**config.mk**
```make
export PLATFORM = ihp-sg13g2
export DESIGN_NAME = cskip_a8_flat
export DESIGN_NICKNAME = d
export VERILOG_FILES = /design/src/rtl/cskip_a8_if.sv /design/src/rtl/cskip_a8.sv /design/src/flat_wrapper.sv
export SDC_FILE = /design/constraint.sdc
export NUM_CORES = 1
export LEC_CHECK = 0
export BUFFER_PORTS_ARGS = -buffer_cell sg13g2_buf_2
export CORE_AREA = 18 18 81 84
export CTS_CLUSTER_DIAMETER = 40
export DETAILED_ROUTE_END_ITERATION = 6
export DIE_AREA = 0 0 99 102
export SYNTH_ARGS = -nofsm -noshare
export SYNTH_HDL_FRONTEND = slang
export SYNTH_SLANG_ARGS = --single-unit
```
**constraint.sdc**
```tcl
create_clock -name clk -period 1.9 [get_ports clk]
set_input_delay 0.095 -clock clk [delete_from_list [all_inputs] [get_ports clk]]
set_output_delay 0.095 -clock clk [all_outputs]
set_load 0.05 [all_outputs]
```
**src/rtl/cskip_a8_if.sv**
```systemverilog
// rtl/cskip_a8_if.sv - operand/result bundle for the 8-bit carry-skip adder
interface cskip_a8_if;
  logic       in_valid;
  logic [7:0] a;
  logic [7:0] b;
  logic [7:0] sum;
  logic       cout;
  logic       out_valid;

  // Producer of operands, consumer of results
  modport master (
    output in_valid, a, b,
    input  sum, cout, out_valid
  );

  // The adder itself
  modport slave (
    input  in_valid, a, b,
    output sum, cout, out_valid
  );
endinterface

```
**src/rtl/cskip_a8.sv**
```systemverilog
// rtl/cskip_a8.sv - 8-bit carry-skip adder, two 4-bit skip blocks, registered result
module cskip_a8 (
  input  logic        clk,
  input  logic        rst_n,
  cskip_a8_if.slave   bus
);

  logic [7:0] p;
  logic [7:0] g;
  logic [8:0] c;
  logic [7:0] sum_c;
  logic       cout_c;

  assign p = bus.a ^ bus.b;
  assign g = bus.a & bus.b;

  // Two ripple blocks; each block carry-out goes through a propagate skip mux.
  // Block 0's skip input is the constant-zero carry-in, so the mux only
  // shortens the path and never changes the value.
  always_comb begin
    logic [8:0] r;
    r    = '0;
    c    = '0;
    r[0] = 1'b0;
    c[0] = 1'b0;
    for (int i = 0; i < 4; i++) begin
      r[i+1] = g[i] | (p[i] & r[i]);
      c[i+1] = r[i+1];
    end
    c[4] = (&p[3:0]) ? 1'b0 : r[4];
    r[4] = c[4];
    for (int i = 4; i < 8; i++) begin
      r[i+1] = g[i] | (p[i] & r[i]);
      c[i+1] = r[i+1];
    end
    c[8]   = (&p[7:4]) ? c[4] : r[8];
    cout_c = c[8];
    sum_c  = p ^ c[7:0];
  end

  // Result register: capture on in_valid, hold otherwise; out_valid is a one-cycle flag
  always_ff @(posedge clk) begin
    if (!rst_n) begin
      bus.sum       <= 8'h00;
      bus.cout      <= 1'b0;
      bus.out_valid <= 1'b0;
    end else if (bus.in_valid) begin
      bus.sum       <= sum_c;
      bus.cout      <= cout_c;
      bus.out_valid <= 1'b1;
    end else begin
      bus.out_valid <= 1'b0;
    end
  end

endmodule

```
**src/flat_wrapper.sv**
```systemverilog
// flat-port wrapper written by rule: the top's interface ports become plain ports
module cskip_a8_flat 
  (clk, rst_n, bus_in_valid, bus_a, bus_b, bus_sum, bus_cout, bus_out_valid);
  cskip_a8_if bus_i ();
  input  logic clk;
  input  logic rst_n;
  input wire logic [$bits(bus_i.in_valid)-1:0] bus_in_valid;
  input wire logic [$bits(bus_i.a)-1:0] bus_a;
  input wire logic [$bits(bus_i.b)-1:0] bus_b;
  output wire logic [$bits(bus_i.sum)-1:0] bus_sum;
  output wire logic [$bits(bus_i.cout)-1:0] bus_cout;
  output wire logic [$bits(bus_i.out_valid)-1:0] bus_out_valid;
  assign bus_i.in_valid = bus_in_valid;
  assign bus_i.a = bus_a;
  assign bus_i.b = bus_b;
  assign bus_sum = bus_i.sum;
  assign bus_cout = bus_i.cout;
  assign bus_out_valid = bus_i.out_valid;
  cskip_a8 u_core (.clk(clk), .rst_n(rst_n), .bus(bus_i));
endmodule
```
Yosys cells after proc, flatten, opt, wreduce, memory -nomap -nowiden
Index checks and enable logic that the tools add are counted.

storage, ports and cells
  logic and storage cells = 25
  memory bits (read-only) = 0
  memory bits (writable) = 0
  bits of input ports = 19
  memories = 0
  register bits = 10
  latch bits = 0

cells by class
  $mul = 0
  eq/ne operators = 0
  div/mod/pow operators = 0
  add/subtract/negate cells = 0
  reductions and logical operators = 2
  magnitude comparators = 0
  shift operators = 0
  bitwise logic cells = 17
  mux-type cells = 3

operators by type and width
  operator             count
  8-bit bitwise XOR    2
  8-bit AND            1
  4-bit AND reduction  2
  1-bit AND            7
  1-bit OR             7
  1-bit 2-to-1 mux     3

Depth between registers and ports, before layout
Gate-level depths: netlist of the first run.

  word-level depth = 17
  depth in mapped cells = 6

Worst setup path after synthesis of the first run
OpenSTA, ideal clock, no wires.

  path kind = in2reg
  start = in bus_b[0]
  end = reg, netlist name u_core.bus.sum[6]
  required time = 1.780 ns
  data arrival time = 0.909 ns
  path buffers = 0
  stages on the path = 6
  library setup time = 0.120 ns
  setup slack = 0.871 ns
  path through = nand3_1 a221oi_1 nor3_2 nor4_2 or4_1 and4_1

between the ends
  word-level cells in the longest chain between the ends = 13
  elaborated cells between the ends (all ways) = 15
  classes of those cells = mux: 1; bitwise: 13; reduce/logical: 1

ends and longest elaborated chain
  element              RTL line           text
  start, declared      flat_wrapper.sv:9  input wire logic [$bits(bus_i.b)-1:0] bus_b;
  8-bit AND            cskip_a8.sv:15     assign g = bus.a & bus.b;
  1-bit AND            cskip_a8.sv:27     r[i+1] = g[i] | (p[i] & r[i]);
  1-bit OR             cskip_a8.sv:27
  1-bit AND            cskip_a8.sv:27
  1-bit OR             cskip_a8.sv:27
  1-bit AND            cskip_a8.sv:27
  1-bit OR             cskip_a8.sv:27
  1-bit 2-to-1 mux *   cskip_a8.sv:30     c[4] = (&p[3:0]) ? 1'b0 : r[4];
  1-bit AND *          cskip_a8.sv:33     r[i+1] = g[i] | (p[i] & r[i]);
  1-bit OR *           cskip_a8.sv:33
  1-bit AND *          cskip_a8.sv:33
  1-bit OR *           cskip_a8.sv:33
  8-bit bitwise XOR *  cskip_a8.sv:38     sum_c = p ^ c[7:0];

Mark *: on every way between the ends. The rest lies on a longest branch, timed or not.
A chain may end at the register's enable or synchronous reset.

Worst setup path in the final report of the first run
  start = in bus_b[0]
  end = reg, netlist name u_core.bus.sum[7]

between the ends
  word-level cells in the longest chain between the ends = 15
  elaborated cells between the ends (all ways) = 17
  classes of those cells = mux: 1; bitwise: 15; reduce/logical: 1

ends and longest elaborated chain
  element              RTL line
  8-bit AND            cskip_a8.sv:15
  1-bit AND            cskip_a8.sv:27
  1-bit OR             cskip_a8.sv:27
  1-bit AND            cskip_a8.sv:27
  1-bit OR             cskip_a8.sv:27
  1-bit AND            cskip_a8.sv:27
  1-bit OR             cskip_a8.sv:27
  1-bit 2-to-1 mux *   cskip_a8.sv:30
  1-bit AND *          cskip_a8.sv:33
  1-bit OR *           cskip_a8.sv:33
  1-bit AND *          cskip_a8.sv:33
  1-bit OR *           cskip_a8.sv:33
  1-bit AND *          cskip_a8.sv:33
  1-bit OR *           cskip_a8.sv:33
  8-bit bitwise XOR *  cskip_a8.sv:38

Marked as above.

==> results.cfg, run 1 <==
[setup_path]
start_kind = input pin
worstSetupEndpointType = flip-flop
crit_chain = buf_2, nand3_1, a221oi_1, or3_2, nand4_1, a221oi_1, a21o_1
slowest_delay_ps = 260
path_delay_family = compound AO/OA/AOI/OAI gates
path_common_cell = a221oi_1
worstPathRequired_ps = 1950
cp_max_fo = 4
cp.buffers_inverters = 1
crit_arrival_ps = 1130
r2r_slack_ps = 1370
slowest_stage = a221oi_1
reg2reg_depth = 3
worstReg2RegStart = u_core.bus.sum[7]
path_class = in -> reg
rr_endpoint = u_core.bus.sum[7]

[clock_network]
cts_buffers = 3
worstSkewPairLatency_ps = 160
clock_path_buffers = 2
cts_tree = done
hold_buffers = 0
path_clk_slew_ps = 60
cts_setup_buffers = 0
cts_root_buf = buf_2
cts_resized = 0
cts_sinks = 10
h-tree-depth = 1

[timing]
fmax_mhz = 924
rsz0062_at_grt = no
setup_ws_ps = 818
period_share = 0.569
tns_ps = 0
fin_skew_ps = 0
drv_fanout = 0
max_slew_margin = 0.880
worst_slew_pin_slew_ps = 301
setup_violations = 0
hold_violations = 0
maxSlewViolCount = 0
fin_crit_ps = 1080

[global_routing]
grt_start_max_net_pins = 9
grtUsageTotal = 0.0403
grt_pass1_vias = 794
overflow = 0
grt_pass1_wl_um = 4490
antenna_found_initial = 0

[detailed_routing]
vias = 797
drt-total-wl_um = 2820
viasPerCell = 5.50
post-route-drc-count = 0
wire_per_inst_um = 19.5
ant_nets = 0
drt-pass1-iter-count = 4
drt_iter0_markers = 58

[status]
status = finished clean

[hold_path]
worstHoldEndpoint = u_core.bus.sum[6]
hold_start = rst_n
worstHoldPathCells = 2
min_path_type = in -> reg

[synth]
synth-seq-cells = 10
ys_types = 27
syn_inst = 104
synth_area_um2 = 1430
syn_avg_cell_area_um2 = 13.7
ys_seq_area_frac = 0.343
synth_warnings = 1

[final_layout]
n_antenna_cell = 0
nets = 166
seq_area_um2 = 490
drive_above_1_share = 0.234
final_common_cell = buf_2
fillers = 258
area_growth_pct = 24.2
multi_input_area_um2 = 875
layout_common_cells = buf_2 (31), nand2_1 (11)

[placed_design]
place_ws_ps = 687
port_buffers = 28
dp_hpwl_um = 2380
gp_congestion = 0.512

[die]
num_rows = 17
die_x_um = 99
die_height_um = 102
core_area_um2 = 4010
taps = 0
dieArea_um2 = 10100
io_pins = 29
start_util = 0.357

[power]
power_density_nw_per_um2 = 294
peakVddDrop_mv = 2.00
p_leak_nw = 145

[flow_run]
max_cap_violations = 0
## how the worst max path moves through the flow
stage / startpoint / to / slack [ps] / depth (start not counted)
floorplan: bus_b[0] / u_core.bus.sum[6] / 870 / 6
global placement: bus_b[0] / u_core.bus.sum[6] / 710 / 7
detailed placement: bus_b[0] / u_core.bus.sum[6] / 690 / 7
CTS: bus_b[0] / u_core.bus.sum[6] / 850 / 7
global route: bus_b[0] / u_core.bus.sum[6] / 750 / 7
finish: bus_b[0] / u_core.bus.sum[7] / 820 / 7
## synthesized netlist by cell type, drive strengths merged
cell / count / share of area
a21o: 3 / 0.027
a21oi: 10 / 0.063
a221oi: 3 / 0.030
and2: 3 / 0.019
and3: 1 / 0.0089
and4: 2 / 0.020
buf: 1 / 0.010
dfrbpq: 10 / 0.34
inv: 8 / 0.030
nand2: 11 / 0.056
nand2b: 2 / 0.013
nand3: 5 / 0.032
nand3b: 1 / 0.0089
nand4: 3 / 0.023
nor2: 10 / 0.051
nor3: 4 / 0.030
nor4: 2 / 0.023
o21ai: 6 / 0.038
or2: 3 / 0.019
or3: 3 / 0.028
or4: 1 / 0.010
tiehi: 1 / 0.0051
xnor2: 6 / 0.061
xor2: 5 / 0.051
## flip-flops by register name (all words and copies together) (netlist names)
register and flops:
u_core.bus.sum 8, u_core.bus.cout 1, u_core.bus.out_valid 1
## through the flow
stage | power (W) | cell area, um2 | hold slack (ps) | util | std cells
floorplan | 0.000406 | 1500 | 189 | - | 113
global route | 0.000549 | 1780 | 116 | 0.443 | 145
global placement | 0.000451 | 1750 | 290 | 0.436 | 142
finish | 0.000522 | 1780 | 122 | 0.443 | 145
detailed placement | 0.000453 | 1750 | 295 | 0.436 | 142
CTS | 0.000526 | 1780 | 120 | 0.443 | 145
## layer usage
layer / wire, um / GRT usage / up-vias
Metal1: - / - / 443
Metal5: 0 / 0 / -
Metal2: 1610 / 0.111 / 344
Metal3: 1130 / 0.0554 / 10
Metal4: 88 / 0 / 0
## where the power goes
| part | switching (W) | internal (W) |
|---|---|---|
| Sequential | 0.00000487 | 0.000305 |
| Clock | 0.0000429 | 0.0000314 |
| Combinational | 0.0000866 | 0.0000515 |
## cell families after synthesis
kind of cell	synth area share
buffers and inverters	0.0406
xor gates and xnor gates	0.112
DFF	0.343
other	0.00508
AOI/OAI and AO/OA	0.159
and+or+nand+nor	0.341
## layout make-up
class / count / share of cell area
Multi-Input combinational cell: 84 / 0.492
Clock buffer: 3 / 0.0153
Timing Repair Buffer: 30 / 0.151
Sequential cell: 10 / 0.276
Inverter: 8 / 0.0245
Tie cell: 10 / 0.0409
(Power assumes the default switching activity.)
==> inputs of run 2 (changes only) <==
==> constraint.sdc (replaced) <==
create_clock -name clk -period 0.9 [get_ports clk]
set_input_delay 0.045 -clock clk [delete_from_list [all_inputs] [get_ports clk]]
set_output_delay 0.045 -clock clk [all_outputs]
set_load 0.05 [all_outputs]
==> results.cfg, run 2 (same netlist as run 1, synthesis figures left out) <==
[final_layout]
nets = 188
layout_common_cells = buf_2 (31), buf_1 (21), nand2_1 (11)
fin_cells = 167
fin_util = 0.510
fillers = 247
final_common_cell = buf_2
largest_reg_flops = 8
top_register = u_core.bus.sum
multi_input_area_um2 = 891
n_antenna_cell = 0
drive_above_1_share = 0.240
seq_area_um2 = 490
reg_top3 = u_core.bus.sum x8, u_core.bus.cout x1, u_core.bus.out_valid x1
postLayoutCellArea_um2 = 2040
area_growth_pct = 43.0

[placed_design]
dp_hpwl_um = 2790
gp_congestion = 0.511
place_ws_ps = -241
dpl_cell_area_um2 = 1900
dp.cells = 162
port_buffers = 28

[timing]
hold_violations = 0
rsz0062_at_grt = yes
setup_violations = 0
fin_crit_ps = 899
fin_skew_ps = 0
setup_ws_ps = 1.15
fin_worst_hold_slack_ps = 76.3
period_share = 0.999
maxSlewViolCount = 0
worst_slew_pin_slew_ps = 254
fmax_mhz = 1110
drv_fanout = 0
max_slew_margin = 0.899

[detailed_routing]
viasPerCell = 5.21
ant_nets = 0
vias = 870
drt_iter0_markers = 46
dr_wl_metal3_um = 1100
drt-metal2-wl_um = 2140
post-route-drc-count = 0
drt-total-wl_um = 3300
top_layer = Metal4
metal4_length_um = 66
drt-pass1-iter-count = 4
wire_per_inst_um = 19.8

[setup_path]
cp_max_fo = 4
path_class = in -> reg
start_kind = input pin
worstSetupEndpointType = flip-flop
worstPathRequired_ps = 950
crit_arrival_ps = 950

[clock_network]
cts_tree = done
cts_root_buf = buf_2
hold_buffers = 0
path_clk_slew_ps = 60
h-tree-depth = 1
clock_path_buffers = 2
cts_sinks = 10
worstSkewPairLatency_ps = 160
cts_buffers = 3

[die]
taps = 0
core_area_um2 = 4010
die_height_um = 102
start_util = 0.357
num_rows = 17
die_x_um = 99
io_pins = 29
dieArea_um2 = 10100

[global_routing]
grtUsageTotal = 0.0476
antenna_found_initial = 0
overflow = 0
grt_pass1_wl_um = 5290
grt_start_max_net_pins = 9
grt_pass1_vias = 868

[hold_path]
min_path_type = in -> reg

[power]
p_leak_nw = 133
peakVddDrop_mv = 5.44
power_density_nw_per_um2 = 567

[flow_run]
max_cap_violations = 0

[status]
status = finished clean
## run 2: cell count changes in the layout (fill, tap and decap cells not counted), sizes merged
cell | previous run | this run
buf | 33 | 55
## run 2: metal layers
layer,up-vias,GRT usage
Metal1,487,-
Metal2,361,0.141
Metal3,22,0.0580
Metal4,0,0
Metal5,-,0
## run 2: layout make-up
type | count | area share
tie cells | 10 | 0.0355
multi-input cells | 84 | 0.436
clock buffers | 3 | 0.0133
inverters | 8 | 0.0213
flip-flops and latches | 10 | 0.240
repair buffers | 52 | 0.255
## run 2: per-stage QoR
step           power [W]  TNS (ps)
2_1_floorplan   0.000858     -86.4
3_3_place_gp    0.000973      -753
5_1_grt          0.00122      -138
3_5_place_dp    0.000986      -990
4_1_cts          0.00115     -33.1
6_report         0.00116         0
## run 2: power breakdown
group	switching, W	total (W)	internal, W
registers	0.0000110	0.000654	0.000643
logic	0.000200	0.000347	0.000147
clock network	0.0000927	0.000159	0.0000665
## run 2: repair_timing
item	CTS	global route
endpoints found under the setup margin	2	6
pin swaps	2	10
setup buffers	1	1
cloned	0	0
resized for setup	1	9
endpoints found under the hold margin	0	0
## run 2: path summary, 6_finish.rpt
check                    startpoint                end  slack (ps)  depth (start not counted)
setup reg to reg  u_core.bus.sum[7]  u_core.bus.sum[7]         360                          3
hold reg to reg   u_core.bus.sum[4]  u_core.bus.sum[4]         310                          2
setup / recovery           bus_a[1]  u_core.bus.sum[6]           1                         10
hold / removal                rst_n  u_core.bus.sum[6]          80                          2
## run 2: critical path, cell delays in order
cell and delay [ps]:
buf_16 60, buf_2 70, a21oi_2 60, a221oi_1 50, buf_1 100, nor3_2 170
nor4_2 80, buf_1 80, o21ai_1 80, and4_1 150
==> inputs of run 3 (changes only) <==
==> constraint.sdc (replaced) <==
create_clock -name clk -period 0.8 [get_ports clk]
set_input_delay 0.04 -clock clk [delete_from_list [all_inputs] [get_ports clk]]
set_output_delay 0.04 -clock clk [all_outputs]
set_load 0.05 [all_outputs]
==> results.cfg, run 3 (same netlist as run 1, synthesis figures left out) <==
[clock_network]
cts_sinks = 10
h-tree-depth = 1
clock_path_buffers = 2
worstSkewPairLatency_ps = 170
cts_root_buf = buf_2
cts_buffers = 3
cts_tree = done
path_clk_slew_ps = 70

[setup_path]
cp_max_fo = 4
slowest_stage = a221oi_1
r2r_slack_ps = 260
slowest_delay_ps = 180
start_kind = input pin
critPathLaunch = bus_b[0]
crit_chain = buf_16, nand3_1, a221oi_1, buf_2, nor3_2, buf_2, o21ai_1, or3_1, nand4_1
worstSetupEndpointType = flip-flop
path_class = in -> reg
crit_arrival_ps = 940
worstPathRequired_ps = 850
worstReg2RegStart = u_core.bus.cout
path_common_cell = buf_2

[global_routing]
antenna_found_initial = 0
overflow = 0
grtUsageTotal = 0.0478
grt_pass1_vias = 936
grt_pass1_wl_um = 5330
grt_start_max_net_pins = 8

[timing]
drv_fanout = 0
setup_ws_ps = -95.8
hold_violations = 0
fmax_mhz = 1120
fin_crit_ps = 896
setup_violations = 4
fin_skew_ps = 0
rsz0062_at_grt = yes
max_slew_margin = 0.929
period_share = 1.12
maxSlewViolCount = 0
fin_worst_hold_slack_ps = 66.9
worst_slew_pin_slew_ps = 178

[detailed_routing]
drt_iter0_markers = 71
drt-pass1-iter-count = 4
wire_per_inst_um = 17.4
top_layer = Metal4
metal4_length_um = 74
ant_nets = 0
drt-metal2-wl_um = 1940
vias = 912
viasPerCell = 5.01
post-route-drc-count = 0
dr_wl_metal3_um = 1160
drt-total-wl_um = 3170

[die]
dieArea_um2 = 10100
io_pins = 29
num_rows = 17
start_util = 0.357
die_x_um = 99
taps = 0
die_height_um = 102
core_area_um2 = 4010

[final_layout]
layout_common_cells = buf_2 (33), buf_1 (33), nand2_1 (11)
fin_cells = 182
top_register = u_core.bus.sum
drive_above_1_share = 0.231
n_antenna_cell = 0
largest_reg_flops = 8
fillers = 256
nets = 203
area_growth_pct = 51.5
postLayoutCellArea_um2 = 2170
reg_top3 = u_core.bus.sum x8, u_core.bus.cout x1, u_core.bus.out_valid x1

[status]
status = complete, but fails checks
violations = setup timing

[power]
peakVddDrop_mv = 4.29
p_leak_nw = 124
power_density_nw_per_um2 = 611

[hold_path]
min_path_type = in -> reg
hold_start = rst_n

[placed_design]
place_ws_ps = -311
dp_hpwl_um = 2610
port_buffers = 28
dpl_cell_area_um2 = 1990
dp.cells = 174
gp_congestion = 0.510

[flow_run]
max_cap_violations = 0
run 3: changes by cell type in the layout (fill, tap and decap cells not counted):
cell / change
buf_1: +12
nor3_1: +1
buf_8: +1
nor3_2: -1
buf_2: +2
run 3: per-stage QoR:
step,util,setup TNS [ps],total power [W]
finish,0.540,-332,0.00132
global route,0.540,-769,0.00140
CTS,0.533,-408,0.00132
detailed placement,0.495,-1480,0.00112
global placement,0.495,-1230,0.00111
floorplan,-,-407,0.000966
run 3: layout make-up:
| cell class | count | area [um2] | area share |
|---|---|---|---|
| multi-input cells | 84 | 884 | 0.408 |
| flip-flops and latches | 10 | 490 | 0.226 |
| repair buffers | 67 | 650 | 0.300 |
| inverters | 8 | 43.5 | 0.0201 |
| tie cells | 10 | 72.6 | 0.0335 |
| clock buffers | 3 | 27.2 | 0.0126 |
run 3: routing by layer:
layer / track usage / vias to the layer above
Metal4: 0 / 0
Metal3: 0.0591 / 12
Metal2: 0.141 / 382
Metal5: 0 / -
Metal1: - / 518
run 3: final timing paths:
kind,to,cells past startpoint
worst max-delay path,u_core.bus.sum[5],9
worst min-delay path,u_core.bus.sum[6],2
worst max register to register,u_core.bus.cout,2
worst min register to register,u_core.bus.sum[2],2
run 3: report_power, final:
group	switching, W	internal, W	total [W]
sequential	0.0000115	0.000723	0.000734
combinational	0.000223	0.000184	0.000407
clock	0.000108	0.0000748	0.000183
run 3: worst max-delay path, delay by kind of cell:
kind / cells / cell delay [ps]
simple gates: 4 / 340
compound gates: 2 / 300
buf+inv: 3 / 270
run 3: repair_timing:
item                                    4_1_cts  5_1_grt
pin swaps                                    13       14
hold buffers                                  0        0
endpoints found under the hold margin         0        0
resized for setup                             5        7
endpoints found under the setup margin        5        6
setup buffers                                 7        1
